Note: the PDK is modified. The flow below ran on ASAP7 with modified .lib files, in which the cells' delays, pin capacitances and power were randomly rescaled. The results are therefore not those of the original ASAP7. The other PDK files (.lef, .gds, wire RC) are unchanged.

==> src/rtl/matmul_ctrl.sv <==
// Sequencer for C = A x B on N x N signed 8-bit matrices through one shared MAC.
// Walks elements row-major: CLEAR, N operand fetches, one drain cycle, then WRITE.
module matmul_ctrl #(
   parameter int N      = 3,
   parameter int ADDR_W = 6
) (
   input  logic              clk,
   input  logic              rst_n,
   input  logic              start,
   output logic              busy,
   output logic              done,
   output logic [ADDR_W-1:0] a_addr,
   output logic [ADDR_W-1:0] b_addr,
   input  logic [7:0]        a_rdata,
   input  logic [7:0]        b_rdata,
   output logic              macc_clear,
   output logic [7:0]        mac_a,
   output logic [7:0]        mac_b,
   input  logic [18:0]       mac_out,
   output logic [ADDR_W-1:0] c_addr,
   output logic [18:0]       c_wdata,
   output logic              c_we
);

   // state   | meaning
   // IDLE    | waiting for start
   // CLEAR   | zero the MAC accumulator for the next element
   // FETCH   | issue A/B read addresses for k = 0..N-1
   // DRAIN   | last operand pair enters the MAC
   // WRITE   | store mac_out to C[i][j], advance j/i

   localparam int CW = (N > 1) ? $clog2(N) : 1;
   localparam logic [CW-1:0] LAST = CW'(N - 1);

   typedef enum logic [2:0] {
      S_IDLE,
      S_CLEAR,
      S_FETCH,
      S_DRAIN,
      S_WRITE
   } state_t;

   state_t        state, state_nxt;
   logic [CW-1:0] i_q, j_q, k_q;
   logic [CW-1:0] i_nxt, j_nxt, k_nxt;
   logic          done_nxt;
   logic          rd_valid;

   function automatic logic [ADDR_W-1:0] lin(input logic [CW-1:0] row, input logic [CW-1:0] col);
      return ADDR_W'(row) * ADDR_W'(N) + ADDR_W'(col);
   endfunction

   always_ff @(posedge clk or negedge rst_n) begin
      if (!rst_n) begin
         state    <= S_IDLE;
         i_q      <= '0;
         j_q      <= '0;
         k_q      <= '0;
         rd_valid <= 1'b0;
         done     <= 1'b0;
      end else begin
         state    <= state_nxt;
         i_q      <= i_nxt;
         j_q      <= j_nxt;
         k_q      <= k_nxt;
         rd_valid <= (state == S_FETCH);
         done     <= done_nxt;
      end
   end

   always_comb begin
      state_nxt = state;
      i_nxt     = i_q;
      j_nxt     = j_q;
      k_nxt     = k_q;
      done_nxt  = 1'b0;
      case (state)
         S_IDLE: begin
            if (start) begin
               state_nxt = S_CLEAR;
               i_nxt     = '0;
               j_nxt     = '0;
               k_nxt     = '0;
            end
         end
         S_CLEAR: begin
            k_nxt     = '0;
            state_nxt = S_FETCH;
         end
         S_FETCH: begin
            if (k_q == LAST) begin
               k_nxt     = '0;
               state_nxt = S_DRAIN;
            end else begin
               k_nxt = k_q + 1'b1;
            end
         end
         S_DRAIN: state_nxt = S_WRITE;
         S_WRITE: begin
            state_nxt = S_CLEAR;
            if (j_q == LAST) begin
               j_nxt = '0;
               if (i_q == LAST) begin
                  i_nxt     = '0;
                  state_nxt = S_IDLE;
                  done_nxt  = 1'b1;
               end else begin
                  i_nxt = i_q + 1'b1;
               end
            end else begin
               j_nxt = j_q + 1'b1;
            end
         end
         default: state_nxt = S_IDLE;
      endcase
   end

   // Zero operands outside the data-valid window so the MAC simply holds.
   always_comb begin
      busy       = (state != S_IDLE);
      macc_clear = (state == S_CLEAR);
      c_we       = (state == S_WRITE);
      a_addr     = '0;
      b_addr     = '0;
      c_addr     = '0;
      c_wdata    = '0;
      mac_a      = rd_valid ? a_rdata : 8'd0;
      mac_b      = rd_valid ? b_rdata : 8'd0;
      if (state == S_FETCH) begin
         a_addr = lin(i_q, k_q);
         b_addr = lin(k_q, j_q);
      end
      if (state == S_WRITE) begin
         c_addr  = lin(i_q, j_q);
         c_wdata = mac_out;
      end
   end

endmodule
==> config.mk <==
export PLATFORM = asap7
export DESIGN_NAME = matmul_ctrl
export DESIGN_NICKNAME = d
export VERILOG_FILES = /design/src/rtl/matmul_ctrl.sv
export SDC_FILE = /design/constraint.sdc
export NUM_CORES = 1
export LEC_CHECK = 0
export BUFFER_PORTS_ARGS = -buffer_cell BUFx4_ASAP7_75t_R
export CAP_MARGIN = 20
export CORE_MARGIN = 1
export CORE_UTILIZATION = 43
export CORNER = TC
export CTS_CLUSTER_DIAMETER = 20
export DETAILED_ROUTE_END_ITERATION = 7
export PLACE_DENSITY_LB_ADDON = 0.25
export SYNTH_ARGS = -nofsm -noshare
export SYNTH_HDL_FRONTEND = slang
export SYNTH_SLANG_ARGS = --single-unit
export TC_NLDM_LIB_FILES = /design/modified/asap7sc7p5t_AO_RVT_TT_nldm_211120.lib /design/modified/asap7sc7p5t_INVBUF_RVT_TT_nldm_220122.lib /design/modified/asap7sc7p5t_OA_RVT_TT_nldm_211120.lib /design/modified/asap7sc7p5t_SIMPLE_RVT_TT_nldm_211120.lib /design/modified/asap7sc7p5t_SEQ_RVT_TT_nldm_220123.lib
export TNS_END_PERCENT = 50
==> constraint.sdc <==
# times in ps, capacitances in fF
create_clock -name clk -period 210 [get_ports clk]
set_input_delay 42 -clock clk [delete_from_list [all_inputs] [get_ports clk]]
set_output_delay 42 -clock clk [all_outputs]
set_load 0.5 [all_outputs]
==> asap7_excerpts/config.mk <==
# Excerpt of asap7/config.mk
# A value set with ?= is a default, which the design's own settings replace.
export DONT_USE_CELLS          = *x1p*_ASAP7* *xp*_ASAP7*
export DONT_USE_CELLS          += SDF* ICG*
export IO_PLACER_H             ?= M4
export IO_PLACER_V             ?= M5
export PLACE_DENSITY ?= 0.60
export MIN_ROUTING_LAYER       ?= M2
export MIN_CLK_ROUTING_LAYER   ?= M4
export MAX_ROUTING_LAYER       ?= M7
==> asap7_excerpts/tech.lef <==
# Excerpt of asap7/lef/asap7_tech_1x_201209.lef
LAYER M2
  TYPE ROUTING ;
  DIRECTION HORIZONTAL ;
  WIDTH 0.018 ;
  PITCH 0.045 0.036 ;
END M2
LAYER M3
  TYPE ROUTING ;
  DIRECTION VERTICAL ;
  PITCH 0.036 ;
  WIDTH 0.018 ;
END M3
LAYER M4
  TYPE ROUTING ;
  DIRECTION HORIZONTAL ;
  PITCH 0.048 ;
  WIDTH 0.024 ;
END M4
LAYER M5
  TYPE ROUTING ;
  DIRECTION VERTICAL ;
  PITCH 0.048 ;
  WIDTH 0.024 ;
END M5
LAYER M6
  TYPE ROUTING ;
  DIRECTION HORIZONTAL ;
  PITCH 0.064 ;
  WIDTH 0.032 ;
END M6
LAYER M7
  TYPE ROUTING ;
  DIRECTION VERTICAL ;
  PITCH 0.064 ;
  WIDTH 0.032 ;
  TYPE ROUTING ;
  DIRECTION VERTICAL ;
END M7
# Excerpt of asap7/lef/asap7sc7p5t_28_R_1x_220121a.lef
SITE asap7sc7p5t
  CLASS CORE ;
  SIZE 0.054 BY 0.270 ;
END asap7sc7p5t
==> asap7_excerpts/setRC.tcl <==
# Excerpt of asap7/setRC.tcl
# kohm/um and fF/um, for estimates until the routed wires are extracted.
set_layer_rc -layer M2 -resistance 4.62311E-02 -capacitance 1.84542E-01
set_layer_rc -layer M3 -resistance 3.63251E-02 -capacitance 1.53955E-01
set_layer_rc -layer M4 -resistance 2.03083E-02 -capacitance 1.89434E-01
set_layer_rc -layer M5 -resistance 1.93005E-02 -capacitance 1.71593E-01
set_layer_rc -layer M6 -resistance 1.18619E-02 -capacitance 1.76146E-01
set_layer_rc -layer M7 -resistance 1.25311E-02 -capacitance 1.47030E-01
set_wire_rc -signal -resistance 3.23151E-02 -capacitance 1.73323E-01
set_wire_rc -clock -resistance 5.13971E-02 -capacitance 1.44549E-01
==> asap7_excerpts/modified/cells.lib <==
/* modified .lib: these are not the original PDK's values */
/* Excerpt of the modified library that the flow read. It holds, for a selection of cell families,
   the type with the most total area after synthesis of run 1. It also covers part of the worst
   setup path after synthesis of run 1. Delay tables are given for some arcs of that path, cut to
   the rows and columns near its slews and loads. Where several tables fit an arc's edges, the
   slowest sets its delay; tables that set no delay on this path are left out. Further tables are
   examples, with their first few index points only. All files have the units and conditions of the
   first. Everything else is left out. */
/* /design/modified/asap7sc7p5t_AO_RVT_TT_nldm_211120.lib (modified) */
library (asap7sc7p5t_AO_RVT_TT_nldm_211120) {
  delay_model : table_lookup;
  capacitive_load_unit (1,ff);
  leakage_power_unit : "1pW";
  time_unit : "1ps";
  voltage_unit : "1V";
  nom_voltage : 0.7;
  lu_table_template (delay_template_7x7_x1) {
    variable_1 : input_net_transition;
    variable_2 : total_output_net_capacitance;
  }
  cell (AO21x1_ASAP7_75t_R) {
    area : 0.08748;
    leakage_power () {
      value : 129.826;
    }
    pin (Y) {
      direction : output;
      function : "(A1 * A2) + (B)";
      timing () {
        related_pin : "A2";
        timing_sense : positive_unate;
        timing_type : combinational;
        cell_rise (delay_template_7x7_x1) {
          index_1 ("5, 10, 20");
          index_2 ("0.72, 1.44");
          values ( \
            "12.9389, 15.4809", \
            "14.1135, 16.6503", \
            "16.3418, 18.8694" \
          );
        }
      }
    }
    pin (A1) {
      direction : input;
      capacitance : 0.711712;
    }
    pin (A2) {
      direction : input;
      capacitance : 0.729626;
    }
    pin (B) {
      direction : input;
      capacitance : 0.730543;
    }
  }
}
/* /design/modified/asap7sc7p5t_INVBUF_RVT_TT_nldm_220122.lib (modified) */
library (asap7sc7p5t_INVBUF_RVT_TT_nldm_211120) {
  lu_table_template (delay_template_7x7_x1) {
    variable_1 : input_net_transition;
    variable_2 : total_output_net_capacitance;
  }
  cell (BUFx2_ASAP7_75t_R) {
    area : 0.0729;
    leakage_power () {
      value : 122.783;
    }
    pin (Y) {
      direction : output;
      function : "A";
      timing () {
        related_pin : "A";
        timing_sense : positive_unate;
        timing_type : combinational;
        cell_rise (delay_template_7x7_x1) {
          index_1 ("5, 10");
          index_2 ("1.44, 2.88, 5.76");
          values ( \
            "10.969, 13.1166, 16.9866", \
            "12.1204, 14.2229, 18.1638" \
          );
        }
      }
    }
    pin (A) {
      direction : input;
      capacitance : 0.646478;
    }
  }
  cell (INVx1_ASAP7_75t_R) {
    area : 0.04374;
    leakage_power () {
      value : 55.2515;
    }
    pin (Y) {
      direction : output;
      function : "!A";
      timing () {
        related_pin : "A";
        timing_sense : negative_unate;
        timing_type : combinational;
        cell_rise (delay_template_7x7_x1) {
          index_1 ("40, 80");
          index_2 ("1.44, 2.88, 5.76");
          values ( \
            "16.3519, 22.3065, 31.5699", \
            "22.2174, 30.6052, 42.9125" \
          );
        }
      }
    }
    pin (A) {
      direction : input;
      capacitance : 0.787309;
    }
  }
}
/* /design/modified/asap7sc7p5t_OA_RVT_TT_nldm_211120.lib (modified) */
library (asap7sc7p5t_OA_RVT_TT_nldm_211120) {
  lu_table_template (delay_template_7x7_x1) {
    variable_1 : input_net_transition;
    variable_2 : total_output_net_capacitance;
  }
  cell (OA21x2_ASAP7_75t_R) {
    area : 0.10206;
    leakage_power () {
      value : 97.8021;
    }
    pin (Y) {
      direction : output;
      function : "(A1 * B) + (A2 * B)";
      timing () {
        related_pin : "A1";
        timing_sense : positive_unate;
        timing_type : combinational;
        cell_rise (delay_template_7x7_x1) {
          index_1 ("5, 10, 20");
          index_2 ("1.44, 2.88, 5.76");
          values ( \
            "15.3555, 18.0403, 22.7002", \
            "16.4627, 19.1456, 23.7998", \
            "18.8725, 21.5148, 26.1771" \
          );
        }
      }
    }
    pin (A1) {
      direction : input;
      capacitance : 0.571325;
    }
    pin (A2) {
      direction : input;
      capacitance : 0.602438;
    }
    pin (B) {
      direction : input;
      capacitance : 0.589834;
    }
  }
}
/* /design/modified/asap7sc7p5t_SIMPLE_RVT_TT_nldm_211120.lib (modified) */
library (asap7sc7p5t_SIMPLE_RVT_TT_nldm_211120) {
  lu_table_template (delay_template_7x7_x1) {
    variable_1 : input_net_transition;
    variable_2 : total_output_net_capacitance;
  }
  power_lut_template (power_template_7x7_x1) {
    variable_1 : input_transition_time;
    variable_2 : total_output_net_capacitance;
  }
  cell (AND2x2_ASAP7_75t_R) {
    area : 0.08748;
    leakage_power () {
      value : 92.8673;
    }
    pin (Y) {
      direction : output;
      function : "(A * B)";
      timing () {
        related_pin : "B";
        timing_sense : positive_unate;
        timing_type : combinational;
        cell_rise (delay_template_7x7_x1) {
          index_1 ("5, 10");
          index_2 ("1.44, 2.88");
          values ( \
            "11.0508, 13.1098", \
            "11.9939, 14.049" \
          );
        }
      }
      internal_power () {
        related_pin : "B";
        rise_power (power_template_7x7_x1) {
          index_1 ("5, 10");
          index_2 ("1.44, 2.88");
          values ( \
            "0.127821, 0.133608", \
            "0.125352, 0.131075" \
          );
        }
      }
    }
    pin (A) {
      direction : input;
      capacitance : 0.468826;
    }
    pin (B) {
      direction : input;
      capacitance : 0.510532;
    }
  }
  cell (MAJx2_ASAP7_75t_R) {
    area : 0.13122;
    leakage_power () {
      value : 149.447;
    }
    pin (Y) {
      direction : output;
      function : "(A * B) + (A * C) + (B * C)";
      timing () {
        related_pin : "B";
        timing_sense : positive_unate;
        timing_type : combinational;
        when : "(!A * C)";
        cell_rise (delay_template_7x7_x1) {
          index_1 ("20, 40, 80");
          index_2 ("1.44, 2.88");
          values ( \
            "26.9463, 30.413", \
            "32.4153, 35.807", \
            "39.8994, 43.4649" \
          );
        }
      }
    }
    pin (A) {
      direction : input;
      capacitance : 0.699213;
    }
    pin (B) {
      direction : input;
      capacitance : 1.31942;
    }
    pin (C) {
      direction : input;
      capacitance : 1.12204;
    }
  }
  cell (NAND2x2_ASAP7_75t_R) {
    area : 0.1458;
    leakage_power () {
      value : 220.79;
    }
    pin (Y) {
      direction : output;
      function : "(!A) + (!B)";
      timing () {
        related_pin : "A";
        timing_sense : negative_unate;
        timing_type : combinational;
        cell_rise (delay_template_7x7_x1) {
          index_1 ("5, 10");
          index_2 ("1.44, 2.88");
          values ( \
            "8.14332, 10.5418", \
            "9.48118, 11.847" \
          );
        }
      }
    }
    pin (A) {
      direction : input;
      capacitance : 2.71009;
    }
    pin (B) {
      direction : input;
      capacitance : 2.87572;
    }
  }
  cell (NOR2x1_ASAP7_75t_R) {
    area : 0.08748;
    leakage_power () {
      value : 81.2422;
    }
    pin (Y) {
      direction : output;
      function : "(!A * !B)";
      timing () {
        related_pin : "A";
        timing_sense : negative_unate;
        timing_type : combinational;
        cell_rise (delay_template_7x7_x1) {
          index_1 ("5, 10, 20");
          index_2 ("0.72, 1.44");
          values ( \
            "7.69181, 10.017", \
            "8.93795, 11.2815", \
            "10.9165, 13.5242" \
          );
        }
      }
    }
    pin (A) {
      direction : input;
      capacitance : 1.19162;
    }
    pin (B) {
      direction : input;
      capacitance : 1.21044;
    }
  }
  cell (OR4x2_ASAP7_75t_R) {
    area : 0.11664;
    leakage_power () {
      value : 97.8986;
    }
    pin (Y) {
      direction : output;
      function : "(A) + (B) + (C) + (D)";
      timing () {
        related_pin : "A";
        timing_sense : positive_unate;
        timing_type : combinational;
        cell_rise (delay_template_7x7_x1) {
          index_1 ("5, 10, 20");
          index_2 ("1.44, 2.88");
          values ( \
            "13.1583, 15.9304", \
            "14.6566, 17.3776", \
            "17.4463, 20.1933" \
          );
        }
      }
    }
    pin (A) {
      direction : input;
      capacitance : 0.695275;
    }
    pin (B) {
      direction : input;
      capacitance : 0.645345;
    }
    pin (C) {
      direction : input;
      capacitance : 0.641539;
    }
    pin (D) {
      direction : input;
      capacitance : 0.661913;
    }
  }
  cell (TIEHIx1_ASAP7_75t_R) {
    area : 0.04374;
    leakage_power () {
      value : 0.797918;
    }
    pin (H) {
      direction : output;
      function : "1";
    }
  }
  cell (XNOR2x2_ASAP7_75t_R) {
    area : 0.16038;
    leakage_power () {
      value : 243.633;
    }
    pin (Y) {
      direction : output;
      function : "(A * B) + (!A * !B)";
      timing () {
        related_pin : "A";
        timing_sense : positive_unate;
        timing_type : combinational;
        when : "B";
        cell_rise (delay_template_7x7_x1) {
          index_1 ("5, 10");
          index_2 ("1.44, 2.88");
          values ( \
            "17.205, 20.1086", \
            "18.1121, 21.0153" \
          );
        }
      }
      internal_power () {
        related_pin : "B";
        when : "!A";
        rise_power (power_template_7x7_x1) {
          index_1 ("5, 10");
          index_2 ("1.44, 2.88, 5.76");
          values ( \
            "0.572938, 0.582109, 0.59112", \
            "0.568306, 0.577097, 0.585778" \
          );
        }
      }
    }
    pin (A) {
      direction : input;
      capacitance : 1.23527;
    }
    pin (B) {
      direction : input;
      capacitance : 1.19424;
    }
  }
}
/* /design/modified/asap7sc7p5t_SEQ_RVT_TT_nldm_220123.lib (modified) */
library (asap7sc7p5t_SEQ_RVT_TT_nldm_220123) {
  lu_table_template (delay_template_7x7) {
    variable_1 : input_net_transition;
    variable_2 : total_output_net_capacitance;
  }
  power_lut_template (passive_power_template_7x1) {
    variable_1 : input_transition_time;
  }
  cell (DFFASRHQNx1_ASAP7_75t_R) {
    area : 0.37908;
    leakage_power () {
      value : 282.784;
    }
    pin (QN) {
      direction : output;
      function : "IQN";
      timing () {
        related_pin : "CLK";
        timing_sense : non_unate;
        timing_type : rising_edge;
        cell_fall (delay_template_7x7) {
          index_1 ("5, 10, 20");
          index_2 ("2.88, 5.76");
          values ( \
            "69.9047, 83.8711", \
            "71.7032, 85.6695", \
            "75.1984, 89.1672" \
          );
        }
      }
    }
    pin (CLK) {
      direction : input;
      capacitance : 0.573995;
      internal_power () {
        when : "(!D * !RESETN * !SETN * !QN)";
        rise_power (passive_power_template_7x1) {
          index_1 ("5, 10");
          values ( \
            "0.18691, 0.184876" \
          );
        }
      }
    }
    pin (D) {
      direction : input;
      capacitance : 0.696482;
    }
    pin (RESETN) {
      direction : input;
      capacitance : 0.91734;
    }
    pin (SETN) {
      direction : input;
      capacitance : 1.33852;
    }
    ff (IQN,IQNN) {
      clear : "!SETN";
      clocked_on : "CLK";
      next_state : "!D";
      preset : "!RESETN";
    }
  }
}
The following results are with the modified .lib, not the original.
# Word level (Yosys, flattened, before mapping)
# Cells that the tools add are included.
[classes]
addsub = 6
multipliers = 2
eq_ne = 10
muxes = 22
reduce_logical = 8
[op_table]
columns = ["operator", "n"]
rows = [
  ["$mux W19", 1],
  ["$mux W8", 2],
  ["$add A4 B2 Y5", 3],
  ["$pmux W3 S5", 1],
  ["$mux W2", 5],
  ["$mux W5", 2],
  ["$mul A2 B2 Y4 const B", 2],
  ["$pmux W2 S2", 2],
  ["$add A2 B1 Y2 const B", 3],
  ["$eq A2 B2 Y1 const B", 3],
  ["$eq A3 B2 Y1 const B", 2],
  ["$mux W3", 2],
  ["$mux W6", 1],
  ["$pmux W2 S3", 1],
  ["$reduce_and A2 Y1", 3],
  ["$reduce_bool A3 Y1", 2],
  ["$mux W1", 5],
  ["$ne A2 B2 Y1 const B", 2],
  ["$eq A3 B1 Y1 const B", 1],
  ["$eq A3 B3 Y1 const B", 1],
  ["$logic_not A3 Y1", 1],
  ["$reduce_and A3 Y1", 1],
  ["$ne A2 B1 Y1 const B", 1],
  ["$reduce_bool A2 Y1", 1],
]
[word_totals]
ff_bits = 11
input_bits = 38
out_inout_bits = 57
wordCells = 54

# Depth between registers and ports, before layout
# Gate-level depths: netlist of run 1.
[logic_depth]
ltp_word = 4
ltp_mapped = 5
ltp_nobuf = 4

# Least setup slack after synthesis of run 1
# No wires, ideal clock.
[synth_path]
path_kind = "register to output"
startpoint = "reg k_q[0]"
endpoint = "out a_addr[2]"
t_arrival_ps = 161.0
required_time_ps = 168.0
setup_slack_ps = 7.0
path_stages_with_launch = 5
path_buffers = 0
path_cell_list = "DFFASRHQNx1 INVx1 MAJx2 AO21x1 AND2x2"
[synth_via]
elab_chain_cells = 2
[synth_lines]
columns = ["item", "line", "source"]
rows = [
  ["start, declared", "44", "logic [CW-1:0] i_q, j_q, k_q;"],
  ["start signal, assigned", "65", "k_q <= k_nxt;"],
  ["$add A4 B2 Y5", "50", "return ADDR_W'(row) * ADDR_W'(N) + ADDR_W'(col);"],
  ["$mux W6", "129", "if (state == S_FETCH) begin"],
  ["end, declared", "12", "output logic [ADDR_W-1:0] a_addr,"],
]
# Every way passes these cells.

# Worst setup path in the final report of run 1
[layout_path]
startpoint = "reg j_q[1]"
endpoint = "out b_addr[1]"
[layout_via]
elab_chain_cells = 2
[layout_lines]
columns = ["item", "line", "source"]
rows = [
  ["start, declared", "44", ""],
  ["start signal, assigned", "64", "j_q <= j_nxt;"],
  ["$add A4 B2 Y5", "50", ""],
  ["$mux W5", "129", ""],
  ["end, declared", "13", "output logic [ADDR_W-1:0] b_addr,"],
]
# Every way passes these cells.

# Cells and area after synthesis of run 1, for the excerpt's cell types
[synth_cells_by_type]
columns = ["cell", "n", "total_area_um2"]
rows = [
  ["AND2x2", 48, 4.199],
  ["DFFASRHQNx1", 11, 4.170],
  ["XNOR2x2", 6, 0.962],
  ["BUFx2", 12, 0.875],
  ["OA21x2", 7, 0.714],
  ["AO21x1", 7, 0.612],
  ["MAJx2", 3, 0.394],
  ["INVx1", 8, 0.350],
  ["NOR2x1", 3, 0.262],
  ["OR4x2", 2, 0.233],
  ["NAND2x2", 1, 0.146],
  ["TIEHIx1", 1, 0.044],
  ["other types (16)", 35, 3.572],
  ["all cells", 144, 16.534],
]

# Slew, load and delay along the worst setup path after synthesis of run 1
# No wires, ideal clock.
[synth_path_start]
path_kind = "register to output"
launch_clock_arrival_ps = 0.0
[synth_path_arcs]
columns = ["cell", "arc", "edges", "input_slew_ps", "fanout", "load_cap_fF", "cell_delay_ps", "out_arrival_ps"]
rows = [
  ["DFFASRHQNx1", "CLK->QN", "rise->fall", 0.0, 7, 4.75, 77.2, 77.2],
  ["INVx1", "A->Y", "fall->rise", 52.0, 7, 4.38, 30.1, 107.3],
  ["MAJx2", "B->Y", "rise->rise", 38.4, 1, 0.73, 30.3, 137.6],
  ["AO21x1", "A2->Y", "rise->rise", 9.6, 1, 0.51, 13.3, 150.9],
  ["AND2x2", "B->Y", "rise->rise", 7.3, 1, 0.50, 10.2, 161.0],
]
[synth_capture]
t_arrival_ps = 161.0
required_time_ps = 168.0
setup_slack_ps = 7.0

The following results are with the modified .lib, not the original.
==> results of run 1 <==
sequential cells by signal, summed over array words and instances, names as in the netlist:
signal	cells
rd_valid	1
j_q	2
k_q	2
i_q	2
state	3
done	1
power groups by stage:
stage	Combinational, W	Sequential [W]	Clock, W
finish	0.000607	0.0000691	0.0000445
global route	0.000627	0.0000701	0.0000463
CTS	0.000570	0.0000688	0.0000449
detailed placement	0.000464	0.0000714	0
global placement	0.000462	0.0000711	0
floorplan	0.000300	0.0000781	0
cells by family (layout without fill, tap and decap cells):
| kind of cell | Yosys count | in the layout | share of synthesized area |
|---|---|---|---|
| other | 2 | 17 | 0.005291 |
| flip-flops | 11 | 11 | 0.2522 |
| XOR/XNOR | 7 | 7 | 0.06790 |
| buffers and inverters | 29 | 139 | 0.1226 |
| AND/OR/NAND/NOR | 67 | 68 | 0.3668 |
| adder cells (fa/ha/maj) | 3 | 3 | 0.02381 |
| AO/OA/AOI/OAI | 25 | 25 | 0.1614 |
layout make-up:
type / count / area share
Clock buffer: 4 / 0.008985
Multi-Input combinational cell: 103 / 0.3567
Inverter: 13 / 0.02291
Sequential cell: 11 / 0.1285
Tie cell: 17 / 0.02291
Tap cell: 44 / 0.03953
Timing Repair Buffer: 122 / 0.4205
per-layer routing:
metal	part of all wire	routed length, um	track usage
M2	0.37	225	0.2292
M3	0.46	283	0.1830
M4	0.13	77	0.04238
M5	0.041	25	0.02642
M6	0	0	0
M7	0	0	0
synth_stat cells (3+ instances only):
| cell type | instances |
|---|---|
| AND2x2_ASAP7_75t_R | 48 |
| AND3x1_ASAP7_75t_R | 9 |
| AO21x1_ASAP7_75t_R | 7 |
| BUFx2_ASAP7_75t_R | 12 |
| DFFASRHQNx1_ASAP7_75t_R | 11 |
| INVx1_ASAP7_75t_R | 8 |
| INVx2_ASAP7_75t_R | 4 |
| MAJx2_ASAP7_75t_R | 3 |
| NOR2x1_ASAP7_75t_R | 3 |
| OA211x2_ASAP7_75t_R | 5 |
| OA21x2_ASAP7_75t_R | 7 |
| XNOR2x2_ASAP7_75t_R | 6 |
worst reg2reg max path, stage by stage, from the launching register on:
cell                     delay, ps
DFFASRHQNx1_ASAP7_75t_R         60
BUFx3_ASAP7_75t_R               17
BUFx6f_ASAP7_75t_R              13
BUFx6f_ASAP7_75t_R              10
BUFx3_ASAP7_75t_R               12
OR5x1_ASAP7_75t_R               39
OA21x2_ASAP7_75t_R              15
OAI22x1_ASAP7_75t_R             10
path summary, 6_finish.rpt:
path | end | slack (ps) | depth (start not counted)
min in group clk | i_q[1] | 51 | 4
max | b_addr[1] | -18 | 6
min reg2reg | j_q[0] | 71 | 2
min | i_q[0] | 4 | 1
max in group asynchronous | done | 189 | 1
max reg2reg | i_q[0] | 16 | 7
per-stage QoR:
stage / setup WS [ps] / area, um^2
after floorplan: 6.973 / 17.19
after global placement: 5.850 / 27.57
after detailed placement: 3.714 / 27.57
after CTS: -13.91 / 31.07
after global routing: -23.00 / 32.46
final: -17.91 / 32.46
what timing repair did:
item	4_1_cts	5_1_grt
setup buffers	16	1
cloned	2	1
endpoints found under the setup margin	32	34
pin swaps	21	20
gates resized for setup	52	37
==> results.json, run 1 <==
{
  "finClkSkew_ps": 1.647,
  "run_status": "finished, violations left",
  "placement_row_count": 22,
  "cts_root_buffer": "BUFx2_ASAP7_75t_R",
  "share_comb_of_total_power": 0.842,
  "drt-total-wl_um": 611,
  "cp-start-kind": "flop",
  "timing.fmax_mhz": 4388,
  "critical_path_peak_fanout": 4,
  "syn_area_per_cell_um2": 0.1148,
  "port_buffer_cells": 88,
  "crit_type": "flop to output pin",
  "setup_viol": 32,
  "placed_cells_incl_taps": 290,
  "synth.distinct_cells": 28,
  "max-slew-margin-rel": 0.7807,
  "crit_path_dat_ps": 186,
  "viasPerCell": 5.939,
  "antenna-diode-count": 0,
  "postSynth.asyncResetShare": 1.000,
  "io-pin-count": 95,
  "critical_path.max_stage_delay_ps": 60,
  "final_antenna_net_count": 0,
  "floorplan.initialDensity": 0.4522,
  "critical_path_cell_by_cell": "BUFx3, BUFx6f, XNOR2x2, XNOR2x2, AND2x2, BUFx6f",
  "pwr-share-clk": 0.062,
  "grt_setup_unrepaired": "true",
  "post-layout-total-power_w": 0.0007206,
  "cts-buffers-inserted": 3,
  "drcViolationCount": 0,
  "ys_seq_area_frac": 0.2522,
  "tritoncts": "done",
  "crit_path_start": "j_q[1]",
  "internal_power_w": 0.0004306,
  "power.density_nw_per_um2": 22200,
  "r2r_start": "j_q[1]",
  "fin_util": 0.8876,
  "netSwitchingFraction": 0.4023,
  "detailed_place_hpwl_um": 392.3,
  "final_clock_period_utilization_by_the_worst_path": 1.085,
  "numClockSinks": 11,
  "final-seq-area_um2": 4.170,
  "first_global_vias": 1641,
  "grt_pass1_wl_um": 842,
  "drt-wirelength-per-cell_um": 1.946,
  "timing_max_transition_violations_final": 0,
  "route.vias.total": 1865,
  "netSwitchingPower_w": 0.0002899,
  "die_width_um": 8.200,
  "path_clk_slew_ps": 15,
  "timing.critical_path.to_type": "output pin",
  "failed_checks": "setup timing",
  "global_router_s_overall_resource_usage": 0.09797,
  "drt_pass1_iterations": 3,
  "totalNegativeSetupSlack_ps": -296.8,
  "maximum_capacitance_violations": 0,
  "worstPathRequired_ps": 168,
  "path_buf_inv": 3,
  "instances_no_fill": 314,
  "clk_latency_ps": 26,
  "layout_commonest_cell": "BUFx4_ASAP7_75t_R",
  "synth.area.top_cells": "AND2x2_ASAP7_75t_R 25%, DFFASRHQNx1_ASAP7_75t_R 25%, XNOR2x2_ASAP7_75t_R 5.8%",
  "grt_overflow_total": 0,
  "share_of_final_layout_standard_cells_stronger_than_drive_strength_1": 0.7778,
  "holdWs_ps": 4.471,
  "dominantRegCellSynth": "DFFASRHQNx1_ASAP7_75t_R",
  "syn-cell-area_um2": 16.53,
  "critPathTopFamily": "flip-flops",
  "static_leak_nw": 36.06,
  "power.sequential.fraction": 0.096,
  "final.fill_count": 110,
  "area_delta_synth_final_pct": 96.29,
  "final_cell_mix": "60 x BUFx4_ASAP7_75t_R, 33 x BUFx6f_ASAP7_75t_R, 30 x AND2x2_ASAP7_75t_R",
  "floorplan.die.height_um": 8.200,
  "htreeDepth": 1,
  "synthesis.instances": 144,
  "area_of_the_multi_input_gates_um2": 11.58,
  "worst_path_max_delay_cell": "DFFASRHQNx1_ASAP7_75t_R",
  "synth_largest_area_cell": "AND2x2_ASAP7_75t_R",
  "vdd.ir_drop.worst_uv": 8278,
  "worst_slew_pin_slew_ps": 70.18,
  "core_area_um2": 36.57,
  "grt_start_max_net_pins": 17,
  "first_iter_violations": 23,
  "ys_seq_elements": 11,
  "yosys.area.top_type_share": 0.2540,
  "final.min_clock_period_ps": 227.9,
  "timing.final.ws_setup_ps": -17.91,
  "die-area_um2": 67.24,
  "clockBufferDepth": 2,
  "finalHoldViolCount": 0,
  "ctsHoldBuffers": 0,
  "synthesis.yosys.warnings": 1,
  "gpl.final_weighted_congestion": 0.5378,
  "nNetsFinal": 309,
  "hold_path.class": "input pin to async pin"
}
Power figures use the tool's default switching activity.
==> inputs of run 2 (changes only) <==
--- a/config.mk
+++ b/config.mk
@@ -6,13 +6,13 @@
 export NUM_CORES = 1
 export LEC_CHECK = 0
 export BUFFER_PORTS_ARGS = -buffer_cell BUFx4_ASAP7_75t_R
-export CAP_MARGIN = 20
 export CORE_MARGIN = 1
 export CORE_UTILIZATION = 43
 export CORNER = TC
 export CTS_CLUSTER_DIAMETER = 20
 export DETAILED_ROUTE_END_ITERATION = 7
-export PLACE_DENSITY_LB_ADDON = 0.25
+export PLACE_DENSITY = 0.91
+export SKIP_LAST_GASP = 1
 export SYNTH_ARGS = -nofsm -noshare
 export SYNTH_HDL_FRONTEND = slang
 export SYNTH_SLANG_ARGS = --single-unit
The following results are with the modified .lib, not the original.
==> results.json, run 2 (synthesis gave the netlist of run 1 again) <==
{
  "first_iter_violations": 26,
  "htreeDepth": 1,
  "first_global_vias": 1577,
  "timing.critical_path.to_type": "output pin",
  "setup_viol": 33,
  "gpl.final_weighted_congestion": 0.5519,
  "crit_path_start": "k_q[1]",
  "final.min_clock_period_ps": 227.7,
  "largest-register": "state",
  "failed_checks": "setup timing",
  "path_buf_inv": 3,
  "drt_pass1_iterations": 2,
  "m4_routed_wirelength_um": 73,
  "post-layout-total-power_w": 0.0006609,
  "largest_register_ffs": 3,
  "maximum_capacitance_violations": 0,
  "worst_slew_pin_slew_ps": 66.07,
  "crit_type": "flop to output pin",
  "drt-total-wl_um": 523,
  "port_buffer_cells": 88,
  "final_cell_mix": "79 x BUFx4_ASAP7_75t_R, 46 x AND2x2_ASAP7_75t_R, 24 x BUFx3_ASAP7_75t_R",
  "grt_overflow_total": 0,
  "static_leak_nw": 30.91,
  "worst_path_max_delay_cell": "DFFASRHQNx1_ASAP7_75t_R",
  "critical_path.max_stage_delay_ps": 58,
  "drcViolationCount": 0,
  "final.fill_count": 167,
  "timing.final.ws_setup_ps": -17.68,
  "critPathTopFamily": "flip-flops",
  "wl_m3_um": 226,
  "timing_max_transition_violations_final": 0,
  "ctsHoldBuffers": 0,
  "max-slew-margin-rel": 0.7935,
  "floorplan.initialDensity": 0.4522,
  "placement_row_count": 22,
  "antenna-diode-count": 0,
  "critical_path_peak_fanout": 7,
  "drt-wirelength-per-cell_um": 1.693,
  "top_layer": "M5",
  "numClockSinks": 11,
  "core_area_um2": 36.57,
  "hold_path.class": "input pin to async pin",
  "global_router_s_overall_resource_usage": 0.09357,
  "final_antenna_net_count": 0,
  "finClkSkew_ps": 1.846,
  "final_clock_period_utilization_by_the_worst_path": 1.084,
  "totalNegativeSetupSlack_ps": -362.7,
  "clockBufferDepth": 2,
  "dpl_ws_ps": 5.491,
  "area_delta_synth_final_pct": 81.39,
  "grt_start_max_net_pins": 17,
  "vdd.ir_drop.worst_uv": 8435,
  "power.density_nw_per_um2": 22040,
  "grt_pass1_wl_um": 793,
  "tritoncts": "done",
  "path_clk_slew_ps": 16,
  "wl_m2_um": 203,
  "io-pin-count": 95,
  "die-area_um2": 67.24,
  "run_status": "finished, violations left",
  "nNetsFinal": 304,
  "share_of_final_layout_standard_cells_stronger_than_drive_strength_1": 0.7698,
  "die_width_um": 8.200,
  "clk_latency_ps": 27,
  "r2r_start": "j_q[1]",
  "cp-start-kind": "flop",
  "critical_path_cell_by_cell": "BUFx3, INVx2, MAJx2, AO21x1, AND2x2, BUFx4",
  "floorplan.die.height_um": 8.200,
  "grt_setup_unrepaired": "true",
  "cts_root_buffer": "BUFx2_ASAP7_75t_R",
  "worstPathRequired_ps": 168,
  "viasPerCell": 5.741,
  "detailed_place_hpwl_um": 411.1,
  "finalHoldViolCount": 0,
  "layout_commonest_cell": "BUFx4_ASAP7_75t_R",
  "fin_util": 0.8202,
  "crit_path_dat_ps": 186,
  "timing.fmax_mhz": 4392,
  "cts-buffers-inserted": 3,
  "route.vias.total": 1774
}
==> run 2: routing by layer <==
metal | vias to the layer above | global-route usage
M7 | - | 0
M6 | 0 | 0
M5 | 0 | 0.03415
M4 | 36 | 0.04300
M3 | 152 | 0.1706
M2 | 901 | 0.2133
M1 | 685 | -
==> run 2: cell type report <==
type / instances / area (um^2) / area share
inverters: 13 / 0.7290 / 0.02431
flip-flops and latches: 11 / 4.170 / 0.1390
tie cells: 17 / 0.7436 / 0.02479
well taps: 44 / 1.283 / 0.04278
clock buffers: 4 / 0.2916 / 0.009723
repair buffers: 118 / 12.23 / 0.4079
multi-input cells: 102 / 10.54 / 0.3515
==> run 2: repair_timing <==
item                                    4_1_cts  5_1_grt
pin swaps                                     8       10
cloned                                        1        0
gates resized for setup                      18       10
setup buffers                                12        2
endpoints found under the setup margin       32       34
==> run 2: final timing paths <==
kind,endpoint,depth (start not counted),slack (ps)
max,a_addr[2],6,-18
min,k_q[0],1,3
max reg2reg,state[0],6,14
min reg2reg,j_q[0],2,73
max in group asynchronous,rd_valid,1,190
min in group clk,i_q[1],4,50
==> run 2: power by group <==
| group | internal [W] | switching [W] | leakage, nW |
|---|---|---|---|
| clock | 0.0000207 | 0.0000258 | 0.246 |
| sequential | 0.0000554 | 0.0000118 | 1.65 |
| combinational | 0.000320 | 0.000227 | 29.0 |
| total | 0.000396 | 0.000265 | 30.9 |
==> run 2: stage by stage <==
step	instance area, um^2	hold WS (ps)	cells
5_1_grt	29.99	2.782	309
6_report	29.99	2.972	309
3_5_place_dp	27.57	36.75	290
2_1_floorplan	17.19	19.99	159
4_1_cts	29.54	4.531	307
3_3_place_gp	27.57	36.62	290
==> run 2: worst register-to-register path: cells and delay by family (launching register included) <==
| family | cells | stage delay, ps |
|---|---|---|
| AO/OA/AOI/OAI | 2 | 42 |
| flip-flops | 1 | 70 |
| buffers and inverters | 3 | 43 |
| AND/OR/NAND/NOR | 1 | 35 |
==> inputs of run 3 (changes only) <==
--- a/config.mk
+++ b/config.mk
@@ -6,6 +6,7 @@
 export NUM_CORES = 1
 export LEC_CHECK = 0
 export BUFFER_PORTS_ARGS = -buffer_cell BUFx4_ASAP7_75t_R
+export CORE_ASPECT_RATIO = 0.75
 export CORE_MARGIN = 1
 export CORE_UTILIZATION = 43
 export CORNER = TC
The following results are with the modified .lib, not the original.
==> results.json, run 3 (synthesis gave the netlist of run 1 again) <==
{
  "grt_pass1_wl_um": 787,
  "grt_start_max_net_pins": 17,
  "r2r_start": "state[0]",
  "timing.final.ws_setup_ps": -16.19,
  "worst-r2r-cell-count": 7,
  "crit_path_dat_ps": 184,
  "clockBufferDepth": 2,
  "grt_overflow_total": 0,
  "maximum_capacitance_violations": 0,
  "totalNegativeSetupSlack_ps": -417.8,
  "largest-register": "state",
  "power.density_nw_per_um2": 22970,
  "crit_type": "flop to output pin",
  "drt-wirelength-per-cell_um": 1.707,
  "port_buffer_cells": 88,
  "grt_setup_unrepaired": "true",
  "area_delta_synth_final_pct": 83.24,
  "layout_commonest_cell": "BUFx4_ASAP7_75t_R",
  "viasPerCell": 5.899,
  "final_antenna_net_count": 0,
  "tritoncts": "done",
  "ff2ff_setup_slack_ps": 13,
  "floorplan.initialDensity": 0.4522,
  "antenna-diode-count": 0,
  "drt-total-wl_um": 524,
  "io-pin-count": 95,
  "timing.rr.end": "i_q[1]",
  "holdWs_ps": 3.354,
  "final_cell_mix": "76 x BUFx4_ASAP7_75t_R, 47 x AND2x2_ASAP7_75t_R, 26 x BUFx3_ASAP7_75t_R",
  "first_iter_violations": 16,
  "hold_path.class": "input pin to async pin",
  "final.min_clock_period_ps": 226.2,
  "numClockSinks": 11,
  "drt_pass1_iterations": 2,
  "share_of_final_layout_standard_cells_stronger_than_drive_strength_1": 0.7732,
  "critical_path.max_stage_delay_ps": 66,
  "floorplan.die.height_um": 7.370,
  "finClkSkew_ps": 2.687,
  "placement_row_count": 19,
  "path_buf_inv": 2,
  "critical_path_cell_by_cell": "BUFx6f, NAND2x2, NOR2x2, OA211x2, BUFx4f",
  "largest_register_ffs": 3,
  "global_router_s_overall_resource_usage": 0.09232,
  "timing_max_transition_violations_final": 0,
  "worst_slew_pin_slew_ps": 64.21,
  "core_area_um2": 36.57,
  "clk_latency_ps": 27,
  "max-slew-margin-rel": 0.7994,
  "worst_path_max_delay_cell": "DFFASRHQNx1_ASAP7_75t_R",
  "htreeDepth": 1,
  "timing.fmax_mhz": 4421,
  "worstPathRequired_ps": 168,
  "critical_path_peak_fanout": 6,
  "fin_util": 0.8285,
  "vdd.ir_drop.worst_uv": 8923,
  "drcViolationCount": 0,
  "failed_checks": "setup timing",
  "finalHoldViolCount": 0,
  "die_width_um": 9.160,
  "dpl_ws_ps": -3.178,
  "static_leak_nw": 31.70,
  "detailed_place_hpwl_um": 399.5,
  "ctsHoldBuffers": 0,
  "cts-buffers-inserted": 3,
  "post-layout-total-power_w": 0.0006959,
  "run_status": "finished, violations left",
  "die-area_um2": 67.51,
  "first_global_vias": 1687,
  "setup_viol": 33,
  "cts_root_buffer": "BUFx2_ASAP7_75t_R",
  "critPathTopFamily": "flip-flops",
  "nNetsFinal": 308,
  "gpl.final_weighted_congestion": 0.5125,
  "cp-start-kind": "flop",
  "path_clk_slew_ps": 17,
  "final_clock_period_utilization_by_the_worst_path": 1.077,
  "timing.critical_path.to_type": "output pin",
  "route.vias.total": 1811
}
[run 3: what timing repair did]
action / 4_1_cts / 5_1_grt
setup buffers: 16 / 3
pin swaps: 12 / 6
endpoints found under the hold margin: 0 / 0
setup endpoints to repair: 32 / 33
gates cloned: 1 / 0
gates resized for setup: 31 / 9
[run 3: cell type report]
cell class                      count  area, um^2
Sequential cell                    11       4.170
Multi-Input combinational cell    102       10.48
Tap cell                           38       1.108
Clock inverter                      1     0.05832
Tie cell                           17      0.7436
Clock buffer                        3      0.2187
Inverter                           13      0.7727
Timing Repair Buffer              122       12.74
Fill cell                         176       6.269
[run 3: metal layers]
metal  global-route usage  wire (um)
M2                 0.1981        190
M3                 0.1881        247
M4                0.03188         52
M5                0.03138         32
M6                      0          0
M7                      0          0
[run 3: where the power goes]
group          switching [W]   total, W  internal [W]
Combinational       0.000242   0.000585      0.000343
Sequential         0.0000125  0.0000678     0.0000554
Clock              0.0000259  0.0000427     0.0000168
[run 3: worst max path at each step]
stage | start | to | slack, ps | cells after the start
floorplan | k_q[0] | a_addr[2] | 7 | 4
global placement | state[1] | a_addr[3] | -0.3 | 5
detailed placement | state[1] | a_addr[3] | -3 | 5
CTS | j_q[1] | b_addr[1] | -15 | 5
global route | state[0] | c_addr[2] | -20 | 5
finish | state[0] | c_addr[2] | -16 | 5
[run 3: worst reg2reg max path: cells and delay by family (launching register included)]
family,cells,stage delay [ps]
compound gates,2,25
flops,1,64
simple gates,2,50
buf+inv,3,41
[run 3: per-stage QoR]
stage,std cells,cell area (um^2)
finish,307,30.30
global route,307,30.30
CTS,304,29.83
detailed placement,283,27.25
global placement,283,27.25
floorplan,159,17.19
